===== src/rtl/rr_arbiter_8to1_pkg.sv =====
// Shared definitions for the 8-requester round-robin arbiter: requester count,
// select width and FSM state encoding.
package rr_arbiter_8to1_pkg;

    localparam int N_REQ = 8;
    localparam int SEL_W = 3;

    typedef enum logic {
        ARB_IDLE  = 1'b0,
        ARB_GRANT = 1'b1
    } arb_state_e;

endpackage


===== src/rtl/rr_arbiter_8to1_pick.sv =====
// rr_pick_8: combinational round-robin picker. Finds the first set request at or
// above ptr, wrapping from 7 back to 0.
module rr_pick_8
    import rr_arbiter_8to1_pkg::*;
(
    input  logic [N_REQ-1:0] req,
    input  logic [SEL_W-1:0] ptr,
    output logic [SEL_W-1:0] idx,
    output logic             any
);

    logic [2*N_REQ-1:0] dbl;
    logic [N_REQ-1:0]   rot;
    logic [SEL_W-1:0]   off;

    always_comb begin
        // Rotate so that bit ptr lands at position 0, encode, then rotate the index back.
        dbl = {req, req} >> ptr;
        rot = dbl[N_REQ-1:0];
        off = '0;
        for (int i = N_REQ - 1; i >= 0; i--) begin
            if (rot[i]) off = SEL_W'(i);
        end
        idx = off + ptr;
        any = |req;
    end

endmodule


===== src/rtl/rr_arbiter_8to1.sv =====
// Round-robin arbiter sharing one 32-bit mux slot among 8 requesters with bounded bursts.
// Define ARB_HIGH_PRIO_EN to give requester 0 absolute, burst-unlimited priority.
module rr_arbiter_8to1
    import rr_arbiter_8to1_pkg::*;
#(
    parameter int MAX_BURST = 4,
    parameter int CNT_W     = 8
) (
    input  logic             clock,
    input  logic             reset,
    input  logic [N_REQ-1:0] req,
    input  logic             out_ready,
    output logic [SEL_W-1:0] sel,
    output logic [N_REQ-1:0] grant,
    output logic             out_valid,
    output logic             beat,
    output logic             busy
);

    // Handshake: out_valid is high while granted and the owner still requests;
    // a beat transfers on any cycle where out_valid and out_ready are both high.
    arb_state_e       state;
    logic [SEL_W-1:0] rr_ptr;
    logic [CNT_W-1:0] beat_cnt;
    logic [SEL_W-1:0] pick_idx;
    logic [SEL_W-1:0] winner;
    logic             pick_any;
    logic             last_beat;
    logic             hp_owner;
    logic             release_now;

    rr_pick_8 u_pick (
        .req (req),
        .ptr (rr_ptr),
        .idx (pick_idx),
        .any (pick_any)
    );

    assign out_valid = (state == ARB_GRANT) & req[sel];
    assign beat      = out_valid & out_ready;
    assign busy      = (state == ARB_GRANT);
    assign last_beat = beat && (beat_cnt == CNT_W'(MAX_BURST - 1));

`ifdef ARB_HIGH_PRIO_EN
    assign winner   = req[0] ? '0 : pick_idx;
    assign hp_owner = (sel == '0);
`else
    assign winner   = pick_idx;
    assign hp_owner = 1'b0;
`endif

    // A dropped request always releases; the burst limit does not apply to the priority owner.
    assign release_now = !req[sel] || (!hp_owner && last_beat);

    always_ff @(posedge clock) begin
        if (reset) begin
            state    <= ARB_IDLE;
            sel      <= '0;
            grant    <= '0;
            rr_ptr   <= '0;
            beat_cnt <= '0;
        end else begin
            case (state)
                ARB_IDLE: begin
                    if (pick_any) begin
                        sel      <= winner;
                        grant    <= N_REQ'(1) << winner;
                        beat_cnt <= '0;
                        state    <= ARB_GRANT;
                    end
                end
                ARB_GRANT: begin
                    if (release_now) begin
                        state    <= ARB_IDLE;
                        grant    <= '0;
                        beat_cnt <= '0;
                        if (!hp_owner) rr_ptr <= sel + 1'b1;
                    end else if (beat) begin
                        beat_cnt <= beat_cnt + 1'b1;
                    end
                end
                default: state <= ARB_IDLE;
            endcase
        end
    end

endmodule


===== config.mk =====
export PLATFORM = ihp-sg13g2
export DESIGN_NAME = rr_arbiter_8to1
export DESIGN_NICKNAME = d
export VERILOG_FILES = /design/src/rtl/rr_arbiter_8to1_pkg.sv /design/src/rtl/rr_arbiter_8to1_pick.sv /design/src/rtl/rr_arbiter_8to1.sv
export SDC_FILE = /design/constraint.sdc
export NUM_CORES = 1
export LEC_CHECK = 0
export BUFFER_PORTS_ARGS = -buffer_cell sg13g2_buf_2
export CORE_ASPECT_RATIO = 1.5
export CORE_MARGIN = 24
export CORE_UTILIZATION = 54
export DETAILED_ROUTE_END_ITERATION = 10
export HOLD_SLACK_MARGIN = 0.08
export PLACE_DENSITY = 0.87
export SYNTH_ARGS = -nofsm -noshare
export SYNTH_HDL_FRONTEND = slang
export SYNTH_HIERARCHICAL = 1
export SYNTH_SLANG_ARGS = --single-unit
export TNS_END_PERCENT = 50

===== constraint.sdc =====
create_clock -name clock -period 2.2 [get_ports clock]
set_clock_uncertainty 0.05 [all_clocks]
set_input_delay 0.33 -clock clock [delete_from_list [all_inputs] [get_ports clock]]
set_output_delay 0.33 -clock clock [all_outputs]
set_load 0.005 [all_outputs]

==> results of run 1 <==
==> power groups by stage <==
stage               logic [uW]  registers [uW]  clock network (uW)
floorplan                  346             650                   0
CTS                        455             648                 182
global route               526             653                 203
global placement           440             656                   0
detailed placement         453             656                   0
finish                     477             650                 175
==> cells in the mapped netlist (5+ instances only) <==
cell type | instances | area, um2
a22oi_1 | 6 | 65.09
or3_1 | 6 | 76.20
nor3_1 | 9 | 81.65
nor2b_1 | 14 | 127.0
dfrbpq_1 | 23 | 1127
buf_4 | 5 | 72.58
nand2_1 | 15 | 108.9
nor2_1 | 29 | 210.5
o21ai_1 | 24 | 217.7
a221oi_1 | 6 | 87.09
inv_1 | 18 | 97.98
mux2_2 | 7 | 139.7
nand2b_1 | 13 | 117.9
mux2_1 | 10 | 181.4
nand3_1 | 7 | 63.50
and2_1 | 7 | 63.50
a21oi_1 | 24 | 217.7
==> path summary, 6_finish.rpt <==
kind	startpoint	endpoint	slack (ns)
worst min-delay path	reset	sel[0]	0.24
worst max-delay path	rr_ptr[1]	grant[5]	0.12
worst min register to register	grant[2]	grant[2]	0.25
worst max register to register	rr_ptr[1]	grant[5]	0.12
==> metrics by stage <==
stage / worst slack (ns) / hold WS (ns) / power [uW] / instance area (um2) / TNS (ns)
floorplan: 0.05746 / 0.2343 / 995.4 / 3883 / 0
global placement: 0.04930 / 0.2388 / 1095 / 4086 / 0
detailed placement: -0.01502 / 0.2404 / 1109 / 4086 / -0.01502
CTS: 0.01010 / 0.2345 / 1285 / 4164 / 0
global route: -0.05590 / 0.2260 / 1382 / 4278 / -0.1051
finish: 0.1185 / 0.2382 / 1301 / 4278 / 0
==> state kept, by name, indices dropped and copies added (netlist names) <==
register / count
beat_cnt: 8
grant: 8
rr_ptr: 3
sel: 3
busy: 1
==> cell usage in the layout (no fill, tap or decap), types with 3 or more instances in the layout <==
master	synthesis	routed
nor4_1	4	3
dfrbpq_1	23	22
nand4_1	3	3
a21oi_1	24	24
a22oi_1	6	6
and2_1	7	6
buf_4	5	7
nand2b_1	13	13
nand3_1	7	7
inv_1	18	19
mux2_1	10	10
o21ai_1	24	24
tiehi	1	23
nand2_1	15	15
a21o_1	3	3
and4_1	3	3
buf_2	3	31
buf_1	1	28
nor2_1	29	29
nor2b_1	14	13
mux2_2	7	7
xnor2_1	4	4
nor3_1	9	8
a221oi_1	6	6
xor2_1	3	3
or3_1	6	6
==> layer usage <==
| layer | vias to the layer above | track usage [%] | share of wire (%) |
|---|---|---|---|
| Metal1 | 1082 | - | - |
| Metal2 | 958 | 18.56 | 52 |
| Metal3 | 136 | 7.120 | 35 |
| Metal4 | 0 | 0.4167 | 13 |
| Metal5 | - | 0 | 0 |
==> cell families after synthesis <==
family,count (synthesis),synth area share [%]
flops,23,30.27
compound gates,63,16.81
simple gates,121,29.92
buf+inv,32,9.406
mux,19,10.67
xor+xnor,7,2.729
other cells,1,0.1949
==> worst max-delay path, cell delays in order (launching register included) <==
cell      delay [ns]
dfrbpq_2        0.21
buf_8           0.09
mux2_2          0.20
nand2b_1        0.10
mux4_1          0.20
a221oi_1        0.16
buf_2           0.15
or2_1           0.09
a221oi_1        0.07
a221oi_1        0.16
buf_2           0.13
nand4_1         0.14
o21ai_1         0.07
a22oi_1         0.07
nor2_1          0.06
==> final cells by class <==
cell class                      instances  area (um2)  share of cell area, %
Clock buffer                            5       72.58                  1.696
Tie cell                               23       166.9                  3.902
Sequential cell                        23        1129                  26.38
Inverter                               19       105.2                  2.460
Timing Repair Buffer                   62       537.1                  12.55
Multi-Input combinational cell        210        2263                  52.88
Clock inverter                          1       5.443                 0.1272
==> what timing repair did <==
item	4_1_cts	5_1_grt
endpoints found under the setup margin	0	8
endpoints found under the hold margin	0	0
gates resized for setup	0	10
setup buffers	0	10
==> metrics.txt, run 1 <==
status=finished, final reports clean; vias per inst=~6.3; die area=between 15000 and 20000 um2; DR iter-0 viols=about 200; port bufs=24; Filler cells=a little under 400; Die Y=149.7 um; antenna violations before repair=0; Routed WL=7705 um; Max Root-Sink Buffers=2; Area growth syn-to-layout=14.91%; DRT antenna net count=0; Final #Nets=~360; Clock Tree Root=buf_4; Final Max Slew Viols=0; Max-slew headroom=88.88%; diode count=0; largest net degree at the start of global routing=9; Num CTS Buffers=5; Switch Pwr=372.1 uW; drt wl/cell=roughly 22 um; Sw Share=around 29%; via count=approximately 2200; tap cell count=0; Post-route DRC=0; clock-pin slew on the worst setup and hold paths=about 0.05 ns; Startpoint Class=register; total I/O pin count=25; Metal3 wire len=2716 um; dpl hpwl=between 6000 and 7000 um; wire length on Metal4=approximately 1000 um; CTS tree=built; CP endpoint kind=register; Clk Latency, worst-skew pair=about 0.19 ns; pins over their fanout limit=0; Initial Utilization=between 50% and 60%; unrepaired setup endpoints after global routing=true; crit share post-route=a little over nine tenths; Data arrival, critical path=about 2.1 ns; final setup fails=0; worst vdd ir=about 6.7 mV; Final Wtd Congestion=between 0.5 and 0.6; first-pass GRT wire length=between 10000 and 15000 um; Placed Cells=approximately 330; vias in the first global route=between 1500 and 2000; row count=26; DRT Pass-1 Iters=4; routed length on Metal2=roughly 4000 um; post-synthesis cell area=3723 um2; critical path required time=roughly 2.2 ns; FF+latch count, synth=23; max-cap viol count=0; deepest level of the CTS H-tree=2; Yosys Warn Count=4; worst hold stages=2; Post-CTS Hold Fix Bufs=0; Worst-Margin Slew=approximately 0.28 ns; post-synthesis sequential area ratio=between 30% and 40%; HP Class=in -> reg; P_int=929.2 uW; sequential power share=between 40% and 50%; Clock Sinks=23; Synth Flop Type=dfrbpq_1; Layout Utilization=roughly 64%; Final Hold Viols=0; min cycle time layout=~2.1 ns; GRT overflow=0; Fmax=between 400 and 500 MHz; layout cell share with drive strength beyond 1=between 10% and 20%; Clock power frac=~14%; Leak=between 0.15 and 0.2 uW; total track usage=6.087%; Unique masters post-synth=38; Reg2Reg Depth=14; Pwr Density=approximately 300 nW/um2; crit-path max FO=7; Comb pwr share=~37%; mean post-synth cell area=14.00 um2; WS Path Type=reg -> reg; final cell count without fillers=~340; Post-Syn Instances=266; Die W=115.8 um; Core Box Area=about 6700 um2
Note: power is estimated with default switching activity, not from simulation.
==> inputs of run 2 (changes only) <==
- CORE_UTILIZATION: 54 -> 60
- PLACE_DENSITY: 0.87 -> 0.91
- clock period: 2.2 -> 2.13 ns (I/O delays scaled with it)
==> run 2 against run 1 <==
- global-route usage grew 0.52 points
- non-clock buffer count up 8
- critical path depth up 1
==> metrics.txt, run 2 (synthesized netlist as in run 1, its figures left out) <==
Final Max Slew Viols=0; Layout Utilization=about three quarters; pins over their fanout limit=0; Die Y=roughly 140 um; Pwr Density=approximately 310 nW/um2; row count=24; total I/O pin count=25; largest net degree at the start of global routing=9; Max Root-Sink Buffers=2; Core Box Area=just under 6000 um2; Clock Tree Root=buf_4; layout cell share with drive strength beyond 1=between 10% and 20%; Fmax=~500 MHz; DR iter-0 viols=just over 300; WS Path Type=reg -> reg; hold_ws=~0.22 ns; Worst-Margin Slew=approximately 0.3 ns; HP Class=in -> reg; deepest level of the CTS H-tree=2; vias per inst=6.231; commonest non-fill, non-tap cells in the layout=buf_1, buf_2, nor2_1, a21oi_1, o21ai_1; worst reg2reg setup slack=around 0.13 ns; final setup fails=0; min cycle time layout=about 2 ns; worst hold stages=2; Clk Latency, worst-skew pair=between 0.15 and 0.2 ns; total track usage=under 10%; setup_tns=0 ns; diode count=0; Max-slew headroom=88.21%; first-pass GRT wire length=12200 um; clock-pin slew on the worst setup and hold paths=roughly 0.040 ns; crit share post-route=93.80%; Final #Nets=between 300 and 400; Routed WL=between 7000 and 8000 um; Post-route DRC=0; Reg2Reg Depth=15; origin of the worst min-delay path=reset; Clock Sinks=23; CTS tree=built; antenna violations before repair=0; Die W=112.3 um; worst reg2reg startpoint=rr_ptr[1]; status=finished, final reports clean; via count=approximately 2200; drt wl/cell=roughly 21 um; DRT antenna net count=0; vias in the first global route=around 2000; most common cell after layout, fill and taps aside=buf_1; R2R Path End=grant[5]; Leak=0.1159 uW; Initial Utilization=between 60% and 70%; Startpoint Class=register; port bufs=24; die area=around 16000 um2; CP endpoint kind=register; largest registers=beat_cnt: 8 flops, grant: 8 flops; Area growth syn-to-layout=16.86%; Final Hold Viols=0; GRT overflow=0; Num CTS Buffers=5; Final Wtd Congestion=~0.5; unrepaired setup endpoints after global routing=true; Data arrival, critical path=2.02 ns; end of the worst hold path=sel[0]; tap cell count=0; worst vdd ir=between 3 and 4 mV; max-cap viol count=0; critical path required time=~2.2 ns; crit-path max FO=7; dpl hpwl=5999 um; DRT Pass-1 Iters=4
## run 2: cell count changes in the layout (fill, tap and decap cells not counted), sizes merged
cell,change
buf,+8
## run 2: stage by stage
| step | total power (uW) | area (um2) | setup slack [ns] | cells |
|---|---|---|---|---|
| after floorplan | 1028 | 3883 | 0.002155 | 288 |
| after global placement | 1141 | 4195 | 0.05159 | 340 |
| after detailed placement | 1152 | 4195 | 0.01291 | 340 |
| after CTS | 1332 | 4273 | 0.05132 | 346 |
| after global routing | 1432 | 4351 | -0.07694 | 351 |
| final | 1355 | 4351 | 0.1321 | 351 |
## run 2: routing by layer
| metal | global-route usage (%) | part of all wire, % | wire [um] | vias up |
|---|---|---|---|---|
| Metal3 | 7.781 | 35 | 2599 | 134 |
| Metal4 | 0.3989 | 8.3 | 622 | 0 |
| Metal5 | 0 | 0 | 0 | - |
| Metal1 | - | - | - | 1104 |
| Metal2 | 19.54 | 57 | 4255 | 949 |
## run 2: worst max path at each step
| stage | startpoint | to |
|---|---|---|
| CTS | rr_ptr[1] | grant[5] |
| global route | rr_ptr[1] | grant[5] |
| global placement | req[5] | grant[5] |
| finish | rr_ptr[1] | grant[5] |
| floorplan | req[4] | grant[5] |
| detailed placement | req[1] | grant[5] |
## run 2: report_power, final
group          total, uW  internal (uW)  switching [uW]
sequential           672            641            31.1
combinational        500            246             254
clock                183           88.0            94.6
total               1350            975             379
## run 2: area by class of cell
| type | instances | area (um2) |
|---|---|---|
| Multi-Input combinational cell | 210 | 2241 |
| Tie cell | 23 | 166.9 |
| Inverter | 19 | 105.2 |
| Fill cell | 272 | 1484 |
| Clock buffer | 5 | 72.58 |
| Timing Repair Buffer | 70 | 629.6 |
| Sequential cell | 23 | 1130 |
| Clock inverter | 1 | 5.443 |
## run 2: what timing repair did
action | in CTS | in global routing
hold buffers | 0 | 0
resized for setup | 0 | 9
setup buffers | 0 | 5
endpoints found under the setup margin | 0 | 9
## run 2: critical path, cell delays in order, from the launching register on
cell	delay (ns)
dfrbpq_2	0.20
buf_8	0.08
buf_2	0.09
and2_1	0.09
a22oi_1	0.09
nand4_1	0.20
a221oi_1	0.19
buf_2	0.14
or2_1	0.08
a221oi_1	0.07
a221oi_1	0.16
buf_2	0.14
nand4_1	0.11
o21ai_1	0.07
a22oi_1	0.07
nor2_1	0.06
==> inputs of run 3 (changes only) <==
- CORE_UTILIZATION: 60 -> 54
- PLACE_DENSITY: 0.91 -> 0.87
- clock period: 2.13 -> 1.8 ns (I/O delays scaled with it)
==> run 3 against run 2 <==
- the flow now finishes with violations (setup timing)
- count of clock-buffer cells in the layout rose by 2
- largest power group unchanged
- sequential power is 18% higher
- non-clock buffer count rose by 37
- sequential share of layout area is 1.8 points lower
- routed wire length is 14% higher
- register-to-register slack got worse by 0.45 ns
- highest routed layer is now Metal5
- die area is 6.8% higher
- power increased by 28%
- cell area is 7.2% higher
- hold slack got worse by 0.030 ns
- combinational power rose by 41%
- maximum frequency is 5.8% lower
==> metrics.txt, run 3 (synthesized netlist as in run 1, its figures left out) <==
Final Max Slew Viols=0; antenna violations before repair=0; via count=between 2000 and 2500; Comb pwr share=between 40% and 50%; worst reg2reg setup slack=-0.32 ns; HP Class=in -> reg; total I/O pin count=25; Fmax=between 400 and 500 MHz; Startpoint Class=register; DRT Pass-1 Iters=4; row count=26; Sw Share=between 20% and 30%; Worst-Margin Slew=0.3152 ns; worst hold stages=2; Final #Nets=400; Post-CTS Hold Fix Bufs=0; crit-path max FO=8; WS Path Type=reg -> reg; layout cell share with drive strength beyond 1=roughly 18%; dpl hpwl=between 6000 and 7000 um; deepest level of the CTS H-tree=2; Core Box Area=~6700 um2; Placed Cells=roughly 370; largest net degree at the start of global routing=9; die area=between 15000 and 20000 um2; pins over their fanout limit=0; drt wl/cell=21.92 um; clock-pin slew on the worst setup and hold paths=around 0.050 ns; final cell count without fillers=390; DRT antenna net count=0; diode count=0; status=complete, but fails checks; total power=~1700 uW; total track usage=6.510%; largest registers=beat_cnt: 8 flops, grant: 8 flops; worst vdd ir=between 6 and 7 mV; origin of the worst min-delay path=reset; hold_ws=0.1855 ns; max-cap viol count=0; Reg2Reg Depth=14; first-pass GRT wire length=about 13000 um; min cycle time layout=about 2.1 ns; Pwr Density=between 300 and 400 nW/um2; sequential power share=a little under half; end of the worst hold path=rr_ptr[1]; Filler cells=roughly 340; Clk Latency, worst-skew pair=about 0.19 ns; most common cell after layout, fill and taps aside=buf_1; final setup fails=10; Clock power frac=between 10 and 15%; unrepaired setup endpoints after global routing=true; Data arrival, critical path=around 2.1 ns; setup_tns=-2.488 ns; Clock Sinks=23; Die Y=between 100 and 150 um; Clock Tree Root=buf_4; Leak=~0.15 uW; CTS tree=built; GRT overflow=0; crit share post-route=117.8%; P_int=about 1200 uW; Final Hold Viols=0; critical path required time=about 1.8 ns; CP endpoint kind=register; Post-route DRC=0; Initial Utilization=between 50 and 60%; worst reg2reg startpoint=rr_ptr[1]; violated checks=setup timing; Area growth syn-to-layout=25.24%; R2R Path End=grant[0]; Die W=~120 um; Max Root-Sink Buffers=2; Layout Utilization=a little over two thirds; commonest non-fill, non-tap cells in the layout=buf_1, buf_2, nor2_1, o21ai_1; Final Wtd Congestion=~0.53; Routed WL=about 8500 um; port bufs=24; Max-slew headroom=between 80 and 90%; Num CTS Buffers=5; Switch Pwr=between 500 and 600 uW; vias in the first global route=roughly 2100; final worst-path setup slack=-0.3203 ns; DR iter-0 viols=289; vias per inst=between 6 and 7; tap cell count=0
-- run 3: power by group through the flow --
| stage | combinational [uW] | clock [uW] | sequential [uW] |
|---|---|---|---|
| floorplan | 424 | 0 | 794 |
| global placement | 590 | 0 | 799 |
| detailed placement | 612 | 0 | 801 |
| CTS | 646 | 236 | 791 |
| global route | 771 | 259 | 798 |
| finish | 707 | 232 | 793 |
-- run 3: through the flow --
stage	worst slack (ns)	cell area, um2
final	-0.3203	4663
after CTS	-0.2311	4590
after floorplan	-0.2217	3899
after global placement	-0.2230	4436
after detailed placement	-0.2881	4436
after global routing	-0.4262	4663
-- run 3: critical path, cell delays in order, from the launching register on --
cell and delay (ns):
dfrbpq_2 0.20, buf_8 0.08, mux2_2 0.19, nand2b_1 0.10
mux4_1 0.21, a221oi_1 0.17, buf_2 0.16, xor2_1 0.15
xnor2_1 0.11, buf_2 0.11, buf_1 0.08, nor3_1 0.10
mux2_1 0.12, a22oi_1 0.06, nor2_1 0.10
-- run 3: what timing repair did --
item / CTS / global route
hold endpoints to repair: 0 / 0
pin swaps: 1 / 7
gates resized for setup: 9 / 6
setup buffers: 4 / 5
endpoints found under the setup margin: 10 / 11
-- run 3: worst max path at each step --
stage,start,depth (start not counted),end,slack (ns)
2_1_floorplan,rr_ptr[1],13,grant[5],-0.22
3_3_place_gp,req[4],12,grant[6],-0.22
3_5_place_dp,req[0],12,grant[2],-0.29
4_1_cts,rr_ptr[1],14,grant[5],-0.23
5_1_grt,rr_ptr[1],14,grant[0],-0.43
6_report,rr_ptr[1],14,grant[0],-0.32
-- run 3: layout make-up --
class	count	area [um2]	share of cell area, %
tie	23	166.9	3.580
multi-input combinational	210	2268	48.64
timing repair buffer	107	896.3	19.22
inverter	19	110.7	2.374
sequential	23	1129	24.20
clock buffer	7	87.09	1.868
clock inverter	1	5.443	0.1167
-- run 3: routing by layer --
metal	vias up	wire, um	global-route usage [%]
Metal1	1178	-	-
Metal2	1059	4881	20.17
Metal3	135	2855	7.423
Metal4	2	807	0.3889
Metal5	-	5	0
